$ cat src/rtl/sum90_pkg.sv
// sum90_pkg: window geometry, summation latency and controller state encoding for the sum90 pipeline.
// Shared by the sequencing controller and its centre-coordinate pipe.
package sum90_pkg;

    localparam int WIN_H  = 7;
    localparam int WIN_W  = 13;
    localparam int LAT    = 4;
    localparam int HALF_W = (WIN_W - 1) / 2;
    localparam int HALF_H = (WIN_H - 1) / 2;

    typedef enum logic [1:0] {
        IDLE  = 2'd0,
        FILL  = 2'd1,
        RUN   = 2'd2,
        FLUSH = 2'd3
    } state_t;

endpackage

$ cat src/rtl/sum90_valid_pipe.sv
// sum90_valid_pipe: DEPTH-stage shift register carrying {valid, cen_x, cen_y} alongside the window sum.
// Latency DEPTH cycles, free-running with no backpressure; flush empties every stage on the next edge.
module sum90_valid_pipe
    import sum90_pkg::*;
#(
    parameter int CW    = 12,
    parameter int DEPTH = LAT
) (
    input  logic          clk,
    input  logic          arst_n,
    input  logic          flush,
    input  logic          in_vld,
    input  logic [CW-1:0] in_x,
    input  logic [CW-1:0] in_y,
    output logic          out_vld,
    output logic [CW-1:0] out_x,
    output logic [CW-1:0] out_y
);

    logic [DEPTH-1:0] vld_q;
    logic [CW-1:0]    x_q [DEPTH];
    logic [CW-1:0]    y_q [DEPTH];

    always_ff @(posedge clk or negedge arst_n) begin
        if (!arst_n) begin
            vld_q <= '0;
            for (int i = 0; i < DEPTH; i++) begin
                x_q[i] <= '0;
                y_q[i] <= '0;
            end
        end else if (flush) begin
            vld_q <= '0;
            for (int i = 0; i < DEPTH; i++) begin
                x_q[i] <= '0;
                y_q[i] <= '0;
            end
        end else begin
            vld_q  <= {vld_q[DEPTH-2:0], in_vld};
            x_q[0] <= in_x;
            y_q[0] <= in_y;
            for (int i = 1; i < DEPTH; i++) begin
                x_q[i] <= x_q[i-1];
                y_q[i] <= y_q[i-1];
            end
        end
    end

    assign out_vld = vld_q[DEPTH-1];
    assign out_x   = x_q[DEPTH-1];
    assign out_y   = y_q[DEPTH-1];

endmodule

$ cat src/rtl/sum90_ctrl.sv
// sum90_ctrl: raster position tracking and 7x13 window-sum sequencing; enable is same-cycle, results follow 4 cycles later.
// No backpressure: a pixel is accepted in every cycle pix_valid is high; frame_start aborts any frame in progress.
module sum90_ctrl
    import sum90_pkg::*;
#(
    parameter int DW_PART = 9,
    parameter int CW      = 12
) (
    input  logic                 clk,
    input  logic                 rst,
    input  logic [CW-1:0]        cfg_width,
    input  logic [CW-1:0]        cfg_height,
    input  logic                 frame_start,
    input  logic                 pix_valid,
    output logic                 sum90_en,
    input  logic [DW_PART+6:0]   sum90_in,
    output logic                 sum_valid,
    output logic [DW_PART+6:0]   sum_out,
    output logic [CW-1:0]        cen_x,
    output logic [CW-1:0]        cen_y,
    output logic                 frame_done,
    output logic                 busy,
    output logic                 err_unexp
);

    localparam int FCW = $clog2(LAT);

    state_t         state;
    logic [CW-1:0]  col;
    logic [CW-1:0]  row;
    logic [CW-1:0]  w_q;
    logic [CW-1:0]  h_q;
    logic [FCW-1:0] fcnt;
    logic           last_col;
    logic           last_row;
    logic [CW-1:0]  en_x;
    logic [CW-1:0]  en_y;
    logic           rst_n;

    assign rst_n    = ~rst;
    assign last_col = (col == w_q - CW'(1));
    assign last_row = (row == h_q - CW'(1));
    assign busy     = (state != IDLE);
    assign sum_out  = sum90_in;

    // RUN is only reachable once WIN_H-1 rows are buffered, so the column test completes the window check.
    assign sum90_en = (state == RUN) && pix_valid && (col >= CW'(WIN_W - 1));
    assign en_x     = sum90_en ? col - CW'(HALF_W) : '0;
    assign en_y     = sum90_en ? row - CW'(HALF_H) : '0;

    always_ff @(posedge clk or posedge rst) begin
        if (rst) begin
            state      <= IDLE;
            col        <= '0;
            row        <= '0;
            w_q        <= '0;
            h_q        <= '0;
            fcnt       <= '0;
            frame_done <= 1'b0;
            err_unexp  <= 1'b0;
        end else begin
            frame_done <= 1'b0;
            err_unexp  <= 1'b0;
            if (frame_start) begin
                w_q       <= cfg_width;
                h_q       <= cfg_height;
                col       <= '0;
                row       <= '0;
                fcnt      <= '0;
                state     <= FILL;
                err_unexp <= pix_valid && (state == IDLE || state == FLUSH);
            end else begin
                case (state)
                    IDLE: begin
                        err_unexp <= pix_valid;
                    end
                    FILL, RUN: begin
                        if (pix_valid) begin
                            if (last_col) begin
                                col <= '0;
                                if (last_row) begin
                                    row   <= '0;
                                    fcnt  <= '0;
                                    state <= FLUSH;
                                end else begin
                                    row <= row + CW'(1);
                                    if (state == FILL && row == CW'(WIN_H - 2))
                                        state <= RUN;
                                end
                            end else begin
                                col <= col + CW'(1);
                            end
                        end
                    end
                    FLUSH: begin
                        err_unexp <= pix_valid;
                        fcnt      <= fcnt + FCW'(1);
                        // Registered pulse lands in the final flush cycle, aligned with the last result.
                        if (fcnt == FCW'(LAT - 2))
                            frame_done <= 1'b1;
                        if (fcnt == FCW'(LAT - 1))
                            state <= IDLE;
                    end
                    default: state <= IDLE;
                endcase
            end
        end
    end

    sum90_valid_pipe #(
        .CW    (CW),
        .DEPTH (LAT)
    ) u_valid_pipe (
        .clk     (clk),
        .arst_n  (rst_n),
        .flush   (frame_start && busy),
        .in_vld  (sum90_en),
        .in_x    (en_x),
        .in_y    (en_y),
        .out_vld (sum_valid),
        .out_x   (cen_x),
        .out_y   (cen_y)
    );

endmodule

$ cat config.mk
export PLATFORM = ihp-sg13g2
export DESIGN_NAME = sum90_ctrl
export DESIGN_NICKNAME = d
export VERILOG_FILES = /design/src/rtl/sum90_pkg.sv /design/src/rtl/sum90_valid_pipe.sv /design/src/rtl/sum90_ctrl.sv
export SDC_FILE = /design/constraint.sdc
export NUM_CORES = 1
export LEC_CHECK = 0
export BUFFER_PORTS_ARGS = -buffer_cell sg13g2_buf_2
export CAP_MARGIN = 0
export CELL_PAD_IN_SITES_DETAIL_PLACEMENT = 1
export CELL_PAD_IN_SITES_GLOBAL_PLACEMENT = 1
export CORE_MARGIN = 20
export CORE_UTILIZATION = 30
export CTS_BUF_LIST = sg13g2_buf_8 sg13g2_buf_16
export DETAILED_ROUTE_END_ITERATION = 10
export HOLD_SLACK_MARGIN = 0.02
export PLACE_DENSITY_LB_ADDON = 0.1
export SLEW_MARGIN = 10
export SYNTH_ARGS = -nofsm -noshare
export SYNTH_HDL_FRONTEND = slang
export SYNTH_SLANG_ARGS = --single-unit
$ cat constraint.sdc
create_clock -name clk -period 8.05 [get_ports clk]
set_input_delay 0.805 -clock clk [delete_from_list [all_inputs] [get_ports clk]]
set_output_delay 0.805 -clock clk [all_outputs]
set_load 0.005 [all_outputs]
# == After elaboration in Yosys (flattened, before gate mapping) ==
# Index checks and enable logic that the tools add are counted.
# totals
register_bits,154
output_inout_bits,45
# classes
add_sub_neg,7
n_lt_le_gt_ge,1
eq_ne,13
mux,31
n_reduce_logical,18
# op_table
cell,count
$mux W12,11
$mux W48,2
$add A12 B1 Y12 const B,2
$eq A12 B12 Y1,2
$sub A12 B1 Y12 const B,2
$mux W2,10
$eq A12 B3 Y1 const B,1
$ge A12 B4 Y1 const B,1
$sub A12 B2 Y12 const B,1
$sub A12 B3 Y12 const B,1
$ne A3 B3 Y1 const B,3
$eq A2 B2 Y1 const B,4
$pmux W2 S2,2
$reduce_bool A2 Y1,4
$logic_and A1 B1 Y1,5
$mux W1,5
$reduce_and A5 Y1,1
$mux W4,1
$ne A4 B4 Y1 const B,1
$reduce_and A4 Y1,1
$reduce_or A2 Y1,2
$ne A3 B2 Y1 const B,1
$reduce_and A3 Y1,1
$reduce_bool A3 Y1,1
other kinds (5),5

# == Depth between registers and ports, before layout ==
# Gate-level depths: netlist (run 1).
# logic_depth
ltp_word,8
mapped_depth,11
mapped_depth_nobuf,7

# == Cells and area by module ==
# A second synthesis (run 1) with hierarchy kept.
# hier_totals
cells_unflattened,755
area_unflattened_um2,14090.4
# modules_own_cells
module,instances,cells_per_inst,area_per_inst_um2,seq_area_each_um2
sum90_ctrl,1,520,7248.3,2645.4
sum90_valid_pipe,1,235,6842.1,4898.9

# == Worst setup path before layout (run 1) ==
# Ideal clock, no wire load.
# synth_path
kind,input-to-output
from,in pix_valid
to,out sum90_en
arrival_time_ps,967
t_required_ps,7245
setup_slack_ps,6278
cell_stages,2
path_buffers,0
path_cell_list,nand3b_1 a21oi_1
# synth_via
elab_chain_cells,2
# synth_lines
item,line,rtl
from (decl),sum90_ctrl.sv:14,"input logic pix_valid,"
$logic_and A1 B1 Y1 (2 in series),sum90_ctrl.sv:47,assign sum90_en = (state == RUN) && pix_valid && (col >= CW'(WIN_W - 1));
to (decl),sum90_ctrl.sv:15,"output logic sum90_en,"
# No other way between the ends.

# == Final worst setup path (run 1) ==
# Ends and elaborated chain as after synthesis.

==> impl_metrics.yaml, run 1 <==
cells_and_area:
  fillerInstances: 2912
  antenna_cells: 0
  final_nets: 836
  stdcell_count: 796
  synthToLayoutAreaGrowth_pct: 13.25
  drive_above_1_share_pct: 13.32
cts:
  post-cts-setup-buffer-count: 0
  clk_latency_ns: 0.37
  ctsHoldBuffers: 0
  clk_pin_slew_ns: 0.02
  htree_levels: 5
  cts_resized: 0
  root_buffer: "buf_8"
  cts_buffers: 49
  cts_sinks: 154
  clock_path_buffers: 3
  cts_tree: "done"
sta:
  rsz0062_at_grt: "false"
  setup_viol: 0
  hold_violations: 0
  max_freq_mhz: 492.6
  worst_pin_slew_ns: 0.4167
  fin_skew_ns: 0.01834
  whs_ns: 0.2390
  slew_headroom_pct: 83.38
  finalMaxSlewViolations: 0
  fin_crit_ns: 2.030
  drv_fanout: 1
  fin_crit_sh_pct: 25.22
  setup_tns_ns: 0
routing:
  drtIter0Drc: 149
  drtPass1Iterations: 4
  viasPerCell: 6.079
  post_drt_wl_per_cell_um: 27.86
  ant_nets: 0
  totalWireLength_mm: 22.17
  num_vias: 4839
  remaining_drc_errors: 0
floorplan:
  initial_core_util_pct: 30.63
  taps: 0
  io_pins: 89
  fp.dieH_um: 248.1
  die_w_um: 248.1
  design.die.area_mm2: 0.06156
  num_rows: 54
  core_mm2: 0.04242
global_route:
  grt_usage_pct: 4.944
  antenna_found_initial: 0
  grt_max_degree: 17
  grt_first_pass_wirelength_mm: 35.77
  first_global_vias: 5398
  grt.overflow.total: 0
pwr:
  irDropWorstVdd_mv: 1.531
  leakagePower_nw: 1756
  p_per_area_mw_per_mm2: 133.8
flow_run:
  max_cap_violations: 0
place:
  gp_congestion: 0.4841
  post-place-cells: 741
  dpl.hpwl_mm: 16.65
  portBuffers: 56
worst_setup_path:
  worstSetupStartpoint: "pix_valid"
  cp_max_fo: 4
  startpoint_type: "input port"
  crit_required_ns: 7.24
  reg2reg_from: "w_q[1]$_DFFE_PP0P_"
  crit_type: "input port to output port"
  crit_arrival_ns: 1.23
  endpoint_kind: "output port"
logic_synthesis:
  synth_cell_types: 30
  syn_area_per_cell_um2: 18.20
  syn_area_mm2: 0.01299
  synth_warnings: 1
  syn-num-nets: 758
  yosysSeqAreaShare_pct: 58.07
  synth_ff_type: "dfrbpq_1"
  syn_inst: 714
  ys_ff_latch: 154
hold_path:
  min_from: "u_valid_pipe.y_q[26]$_DFF_PP0_"
  hold_path.class: "register to register"
outcome:
  violations: "max-fanout violations"
  status: "complete, but fails checks"
power breakdown:
group	internal, mW	switching [mW]
Clock	0.591	0.260
Sequential	1.05	0.0108
Combinational	0.0258	0.0332
Total	1.66	0.303
stage by stage:
stage	setup WS [ns]	util (%)	power (mW)	area [um2]
floorplan	4.414	-	1.116	12990
global placement	5.876	31.06	1.125	13180
detailed placement	5.799	31.06	1.127	13180
CTS	5.977	34.68	1.987	14710
global route	5.894	34.68	2.031	14710
finish	6.020	34.68	1.969	14710
layer usage:
layer / track usage, % / vias up / routed length, um
Metal5: 0 / - / 0
Metal4: 0.03550 / 0 / 110
Metal2: 11.86 / 2194 / 11770
Metal1: - / 2610 / -
Metal3: 8.249 / 35 / 10300
cells in the mapped netlist (13+ instances only):
master | instances | area, um2
a21oi_1 | 36 | 326.6
and2_1 | 85 | 771.1
buf_1 | 82 | 595.1
dfrbpq_1 | 154 | 7544
inv_1 | 18 | 97.98
mux2_1 | 29 | 526.2
nand2_1 | 43 | 312.1
nand3_1 | 26 | 235.9
nor2_1 | 45 | 326.6
nor2b_1 | 13 | 117.9
nor3_1 | 25 | 226.8
o21ai_1 | 31 | 281.2
xnor2_1 | 21 | 304.8
xor2_1 | 17 | 246.8
registers in the layout, indices dropped and copies added (netlist names):
name                cells
u_valid_pipe.x_q       36
u_valid_pipe.y_q       36
col                    12
h_q                    12
row                    12
u_valid_pipe.out_x     12
u_valid_pipe.out_y     12
w_q                    12
u_valid_pipe.vld_q      4
fcnt                    2
state                   2
err_unexp               1
frame_done              1
cells by family after synthesis:
| kind of cell | count (synthesis) | synth area share [%] |
|---|---|---|
| AOI/OAI and AO/OA | 80 | 5.961 |
| xor gates and xnor gates | 38 | 4.245 |
| buffers and inverters | 116 | 7.094 |
| DFF | 154 | 58.07 |
| muxes | 29 | 4.050 |
| and+or+nand+nor | 297 | 20.58 |
worst max-delay path, stage by stage:
cell and delay (ns):
buf_2 0.07, nand3b_1 0.10, a21oi_1 0.13, buf_2 0.11
cells in the final DEF, fill, tap and decap left out, types with 21 or more instances in the layout:
cell type  instances
nor3_1            25
xnor2_1           21
nor2_1            45
and2_1            85
nand2_1           43
buf_2             56
buf_8             33
a21oi_1           36
nand3_1           26
inv_1             24
o21ai_1           31
mux2_1            29
buf_1             69
dfrbpq_1         154
cell type report:
class | count | area [um2] | share of cell area, %
inverters | 18 | 97.98 | 0.6658
repair buffers | 125 | 1009 | 6.856
multi-input cells | 444 | 4527 | 30.76
flip-flops and latches | 154 | 7544 | 51.27
clock buffers | 49 | 1504 | 10.22
clock inverters | 6 | 32.66 | 0.2219
worst paths after layout:
path / end / depth (start not counted) / slack, ns
min in group asynchronous: u_valid_pipe.out_x[1]$_DFF_PP0_ / 2 / 0.75
setup reg to reg: row[5]$_DFFE_PP0P_ / 9 / 6.06
setup / recovery: sum90_en / 4 / 6.02
hold reg to reg: u_valid_pipe.y_q[14]$_DFF_PP0_ / 1 / 0.24
hold / removal: u_valid_pipe.y_q[14]$_DFF_PP0_ / 1 / 0.24
max in group asynchronous: row[9]$_DFFE_PP0P_ / 6 / 6.31
No activity file was read; power rests on OpenSTA's default activity.
==> run 2, diff against run 1 <==
clock period = 2 ns   (was 8.05 ns; I/O delays follow)
==> impl_metrics.yaml, run 2 (synthesis results as in run 1) <==
outcome:
  status: "complete, but fails checks"
  violations: "max-fanout violations"
routing:
  post_drt_wl_per_cell_um: 26.69
  wl_metal2_mm: 11.89
  metal3_length_mm: 10.13
  totalWireLength_mm: 22.12
  remaining_drc_errors: 0
  viasPerCell: 5.929
  ant_nets: 0
  num_vias: 4915
  drtPass1Iterations: 4
  drtIter0Drc: 132
  wl_metal4_um: 100
pwr:
  combPwrFrac_pct: 3.4
  p_int_mw: 6.722
  swShare_pct: 15.41
  irDropWorstVdd_mv: 6.494
  p_seq_share_pct: 53.6
  clkPwrFrac_pct: 43.0
  finalPower_mw: 7.948
  leakagePower_nw: 1736
  p_per_area_mw_per_mm2: 522.8
  p_sw_mw: 1.225
cts:
  cts_tree: "done"
  clk_pin_slew_ns: 0.03
  cts_sinks: 154
  root_buffer: "buf_8"
  cts_buffers: 49
  clk_latency_ns: 0.37
  htree_levels: 5
  clock_path_buffers: 3
floorplan:
  initial_core_util_pct: 30.63
  num_rows: 54
  taps: 0
  die_w_um: 248.1
  core_mm2: 0.04242
  io_pins: 89
  design.die.area_mm2: 0.06156
  fp.dieH_um: 248.1
global_route:
  grt_first_pass_wirelength_mm: 35.40
  first_global_vias: 5395
  antenna_found_initial: 0
  grt_max_degree: 17
  grt.overflow.total: 0
  grt_usage_pct: 4.903
sta:
  setup_tns_ns: 0
  worst_pin_slew_ns: 0.3142
  hold_violations: 0
  finalMaxSlewViolations: 0
  fin_skew_ns: 0.01135
  fin_crit_sh_pct: 92.19
  fin_crit_ns: 1.844
  setup_viol: 0
  rsz0062_at_grt: "false"
  max_freq_mhz: 542.4
  drv_fanout: 1
  slew_headroom_pct: 87.47
cells_and_area:
  reg_top3: "u_valid_pipe.x_q: 36 flops, u_valid_pipe.y_q: 36 flops"
  drive_above_1_share_pct: 13.63
  stdcell_count: 829
  synthToLayoutAreaGrowth_pct: 17.01
  antenna_cells: 0
  mostFrequentLayoutCells: "dfrbpq_1 (154), and2_1 (85), buf_1 (74)"
  final_nets: 869
  layout_commonest_cell: "dfrbpq_1"
  post-route-util_pct: 35.84
  fillerInstances: 2872
worst_setup_path:
  crit_arrival_ns: 2.07
  cp_max_fo: 8
  startpoint_type: "register"
  crit_required_ns: 2.22
  crit_type: "register to register"
  endpoint_kind: "register"
place:
  portBuffers: 56
  post-place-cells: 749
  dpl.hpwl_mm: 16.49
  gp_congestion: 0.4880
flow_run:
  max_cap_violations: 0
hold_path:
  hold_path.class: "input port to register"
[run 2: worst max-delay path: stages (launching register included)]
cell,delay [ns]
dfrbpq_1,0.23
or4_1,0.29
or4_1,0.24
mux2_1,0.15
a221oi_1,0.18
and3_2,0.26
buf_1,0.17
nand3_1,0.11
o21ai_1,0.07
[run 2: cell type report]
type	instances	area, um2	share of cell area [%]
timing repair buffer	158	1484	9.762
sequential	154	7544	49.62
inverter	18	99.79	0.6564
clock buffer	49	1504	9.894
multi-input combinational	444	4538	29.85
clock inverter	6	32.66	0.2148
[run 2: power groups by stage]
stage                     sequential (mW)  combinational [mW]  clock, mW
after floorplan                      4.28               0.195          0
after global placement               4.29               0.238          0
final                                4.26               0.269       3.42
after CTS                            4.26               0.274       3.49
after detailed placement             4.29               0.244          0
after global routing                 4.26               0.301       3.64
[run 2: timing repair]
action / CTS / global route
setup buffers: 0 / 1
hold buffers: 24 / 0
endpoints found under the hold margin: 24 / 0
setup endpoints to repair: 0 / 13
gates resized for setup: 0 / 2
[run 2: worst paths after layout]
check / startpoint / to / slack, ns / depth (start not counted)
max in group asynchronous: rst / w_q[9]$_DFFE_PP0P_ / 1.30 / 5
worst max register to register: w_q[1]$_DFFE_PP0P_ / row[9]$_DFFE_PP0P_ / 0.16 / 8
min in group asynchronous: rst / u_valid_pipe.vld_q[0]$_DFF_PP0_ / 0.22 / 3
worst max-delay path: w_q[1]$_DFFE_PP0P_ / row[9]$_DFFE_PP0P_ / 0.16 / 8
worst min register to register: u_valid_pipe.y_q[29]$_DFF_PP0_ / u_valid_pipe.y_q[17]$_DFF_PP0_ / 0.24 / 1
worst min-delay path: pix_valid / col[0]$_DFFE_PP0P_ / 0.06 / 3
[run 2: stage by stage]
step / instance area, um2 / hold WS (ns) / setup slack, ns
floorplan: 12990 / 0.2440 / 0.2545
global placement: 13250 / 0.2458 / 0.1863
detailed placement: 13250 / 0.2469 / 0.1276
CTS: 15180 / 0.05517 / 0.1159
global route: 15200 / 0.05889 / 0.01873
finish: 15200 / 0.06484 / 0.1562
[run 2: routing by layer]
metal / GRT usage [%] / share of wire [%] / vias to the layer above
Metal1: - / - / 2685
Metal2: 11.75 / 54 / 2200
Metal3: 8.205 / 46 / 30
Metal4: 0.02130 / 0.45 / 0
Metal5: 0 / 0 / -
==> run 3, diff against run 2 <==
ABC_AREA = 1   (was unset)
==> impl_metrics.yaml, run 3 <==
outcome:
  status: "complete, but fails checks"
  violations: "max-fanout violations"
cells_and_area:
  post-route-util_pct: 37.26
  reg_top3: "u_valid_pipe.x_q: 36 flops, u_valid_pipe.y_q: 36 flops"
  antenna_cells: 0
  design_area_mm2: 0.01480
  final_nets: 897
  drive_above_1_share_pct: 16.34
  layout_commonest_cell: "dfrbpq_1"
  mostFrequentLayoutCells: "dfrbpq_1 (153), nand2_1 (127), nor2b_1 (77)"
  synthToLayoutAreaGrowth_pct: 20.29
worst_setup_path:
  startpoint_type: "register"
  crit_arrival_ns: 2.07
  reg2reg_from: "w_q[0]$_DFFE_PP0P_"
  crit_required_ns: 2.24
  endpoint_kind: "register"
  worstSetupStartpoint: "w_q[0]$_DFFE_PP0P_"
  cp_max_fo: 5
  crit_type: "register to register"
logic_synthesis:
  synthTopCellsByArea: "dfrbpq_1 (61%), nand2_1 (7.5%), nor2b_1 (5.7%)"
  syn_area_mm2: 0.01230
  synth_ff_type: "dfrbpq_1"
  synth_top_cell_by_area: "dfrbpq_1"
  syn_area_per_cell_um2: 17.16
  synth.most_common_cell: "dfrbpq_1"
  yosys-top-cells-count: "dfrbpq_1 (154), nand2_1 (127), nor2b_1 (77), inv_1 (68), buf_1 (58)"
  synth_cell_types: 26
  yosysSeqAreaShare_pct: 61.32
  synth_warnings: 1
  ys_ff_latch: 154
  syn_inst: 717
  syn-num-nets: 761
  synth.top_cell.area_share_pct: 61.32
cts:
  cts_buffers: 49
  htree_levels: 5
  clk_pin_slew_ns: 0.03
  cts_tree: "done"
  clock_path_buffers: 3
  root_buffer: "buf_8"
  clk_latency_ns: 0.36
  cts_sinks: 154
pwr:
  irDropWorstVdd_mv: 9.471
  p_int_mw: 7.020
  swShare_pct: 18.49
  finalPower_mw: 8.613
  combPwrFrac_pct: 9.1
  p_seq_share_pct: 51.4
  p_sw_mw: 1.592
  leakagePower_nw: 1588
  clkPwrFrac_pct: 39.5
  p_per_area_mw_per_mm2: 582.0
sta:
  fin_crit_sh_pct: 91.29
  slew_headroom_pct: 87.66
  fin_ws_ns: 0.1742
  worst_pin_slew_ns: 0.3095
  drv_fanout: 1
  hold_violations: 0
  finalMaxSlewViolations: 0
  fin_crit_ns: 1.826
  setup_tns_ns: 0
  setup_viol: 0
  max_freq_mhz: 547.7
  fin_skew_ns: 0.005694
floorplan:
  fp.dieH_um: 242.5
  die_w_um: 242.5
  taps: 0
  io_pins: 89
  design.die.area_mm2: 0.05881
  initial_core_util_pct: 30.97
  core_mm2: 0.03972
  num_rows: 52
global_route:
  first_global_vias: 5123
  antenna_found_initial: 0
  grt_usage_pct: 4.391
  grt_first_pass_wirelength_mm: 30.80
  grt_max_degree: 17
  grt.overflow.total: 0
routing:
  num_vias: 4574
  drtPass1Iterations: 4
  post_drt_wl_per_cell_um: 21.84
  ant_nets: 0
  drtIter0Drc: 122
  totalWireLength_mm: 18.71
  remaining_drc_errors: 0
  viasPerCell: 5.337
place:
  portBuffers: 56
  dp_slack_ns: 0.07969
  dpl.hpwl_mm: 14.04
  gp_congestion: 0.4939
  place_area_mm2: 0.01276
hold_path:
  hold_path.class: "input port to register"
  min_from: "pix_valid"
flow_run:
  max_cap_violations: 0
==> run 3: power groups by stage <==
stage | Sequential [mW] | Combinational, mW | Clock, mW
floorplan | 4.44 | 0.570 | 0
global placement | 4.46 | 0.750 | 0
detailed placement | 4.47 | 0.764 | 0
CTS | 4.43 | 0.796 | 3.48
global route | 4.44 | 0.910 | 3.62
finish | 4.43 | 0.784 | 3.40
==> run 3: cells by family (layout without fill, tap and decap cells) <==
| kind of cell | after synthesis | after routing | synth area share (%) |
|---|---|---|---|
| xor+xnor | 38 | 38 | 4.483 |
| mux | 4 | 4 | 0.5899 |
| simple gates | 320 | 320 | 21.55 |
| buf+inv | 136 | 276 | 7.211 |
| flops | 154 | 154 | 61.32 |
| compound gates | 65 | 65 | 4.851 |
==> run 3: metal layers <==
| layer | vias up | GRT usage (%) | wire [um] |
|---|---|---|---|
| Metal4 | 0 | 0.08903 | 96 |
| Metal3 | 26 | 7.839 | 8897 |
| Metal5 | - | 0 | 0 |
| Metal1 | 2591 | - | - |
| Metal2 | 1957 | 9.823 | 9720 |
==> run 3: final timing paths <==
check	endpoint	slack, ns	depth (start not counted)
max in group asynchronous	h_q[5]$_DFFE_PP0P_	1.23	5
worst max-delay path	row[9]$_DFFE_PP0P_	0.17	17
worst min register to register	u_valid_pipe.y_q[23]$_DFF_PP0_	0.25	1
min in group asynchronous	state[1]$_DFFE_PP0P_	0.23	3
worst min-delay path	err_unexp$_DFF_PP0_	0.08	3
worst max register to register	row[9]$_DFFE_PP0P_	0.17	17
==> run 3: final cells by class <==
cell class | count | area (um2)
timing repair buffer | 147 | 1422
fill | 2678 | 24920
inverter | 74 | 415.5
clock buffer | 49 | 1504
sequential | 154 | 7546
clock inverter | 6 | 32.66
multi-input combinational | 427 | 3879
==> run 3: timing repair <==
| item | in CTS | in global routing |
|---|---|---|
| hold buffers | 24 | 0 |
| resized for setup | 0 | 6 |
| setup buffers | 0 | 10 |
| setup endpoints to repair | 0 | 23 |
| endpoints found under the hold margin | 24 | 0 |
==> run 3: worst max-delay path, stage by stage (launching register included) <==
cell and delay [ns]:
dfrbpq_1 0.19, nor2_2 0.09, nand3_1 0.16, nor2_2 0.10, nand2_2 0.07, nor2_2 0.08, nand3_1 0.15, nor2_2 0.09
nand2_2 0.07, xnor2_1 0.12, nor2_2 0.08, nand2_2 0.07, nand2_2 0.04, nand2_2 0.07, nor2_2 0.13, buf_2 0.12
nand2_1 0.05, o21ai_1 0.04
==> run 3: stage by stage <==
| step | hold slack (ns) | cells |
|---|---|---|
| after floorplan | 0.2464 | 717 |
| after global placement | 0.2499 | 768 |
| after detailed placement | 0.2492 | 768 |
| after CTS | 0.08785 | 847 |
| after global routing | 0.1096 | 857 |
| final | 0.08462 | 857 |
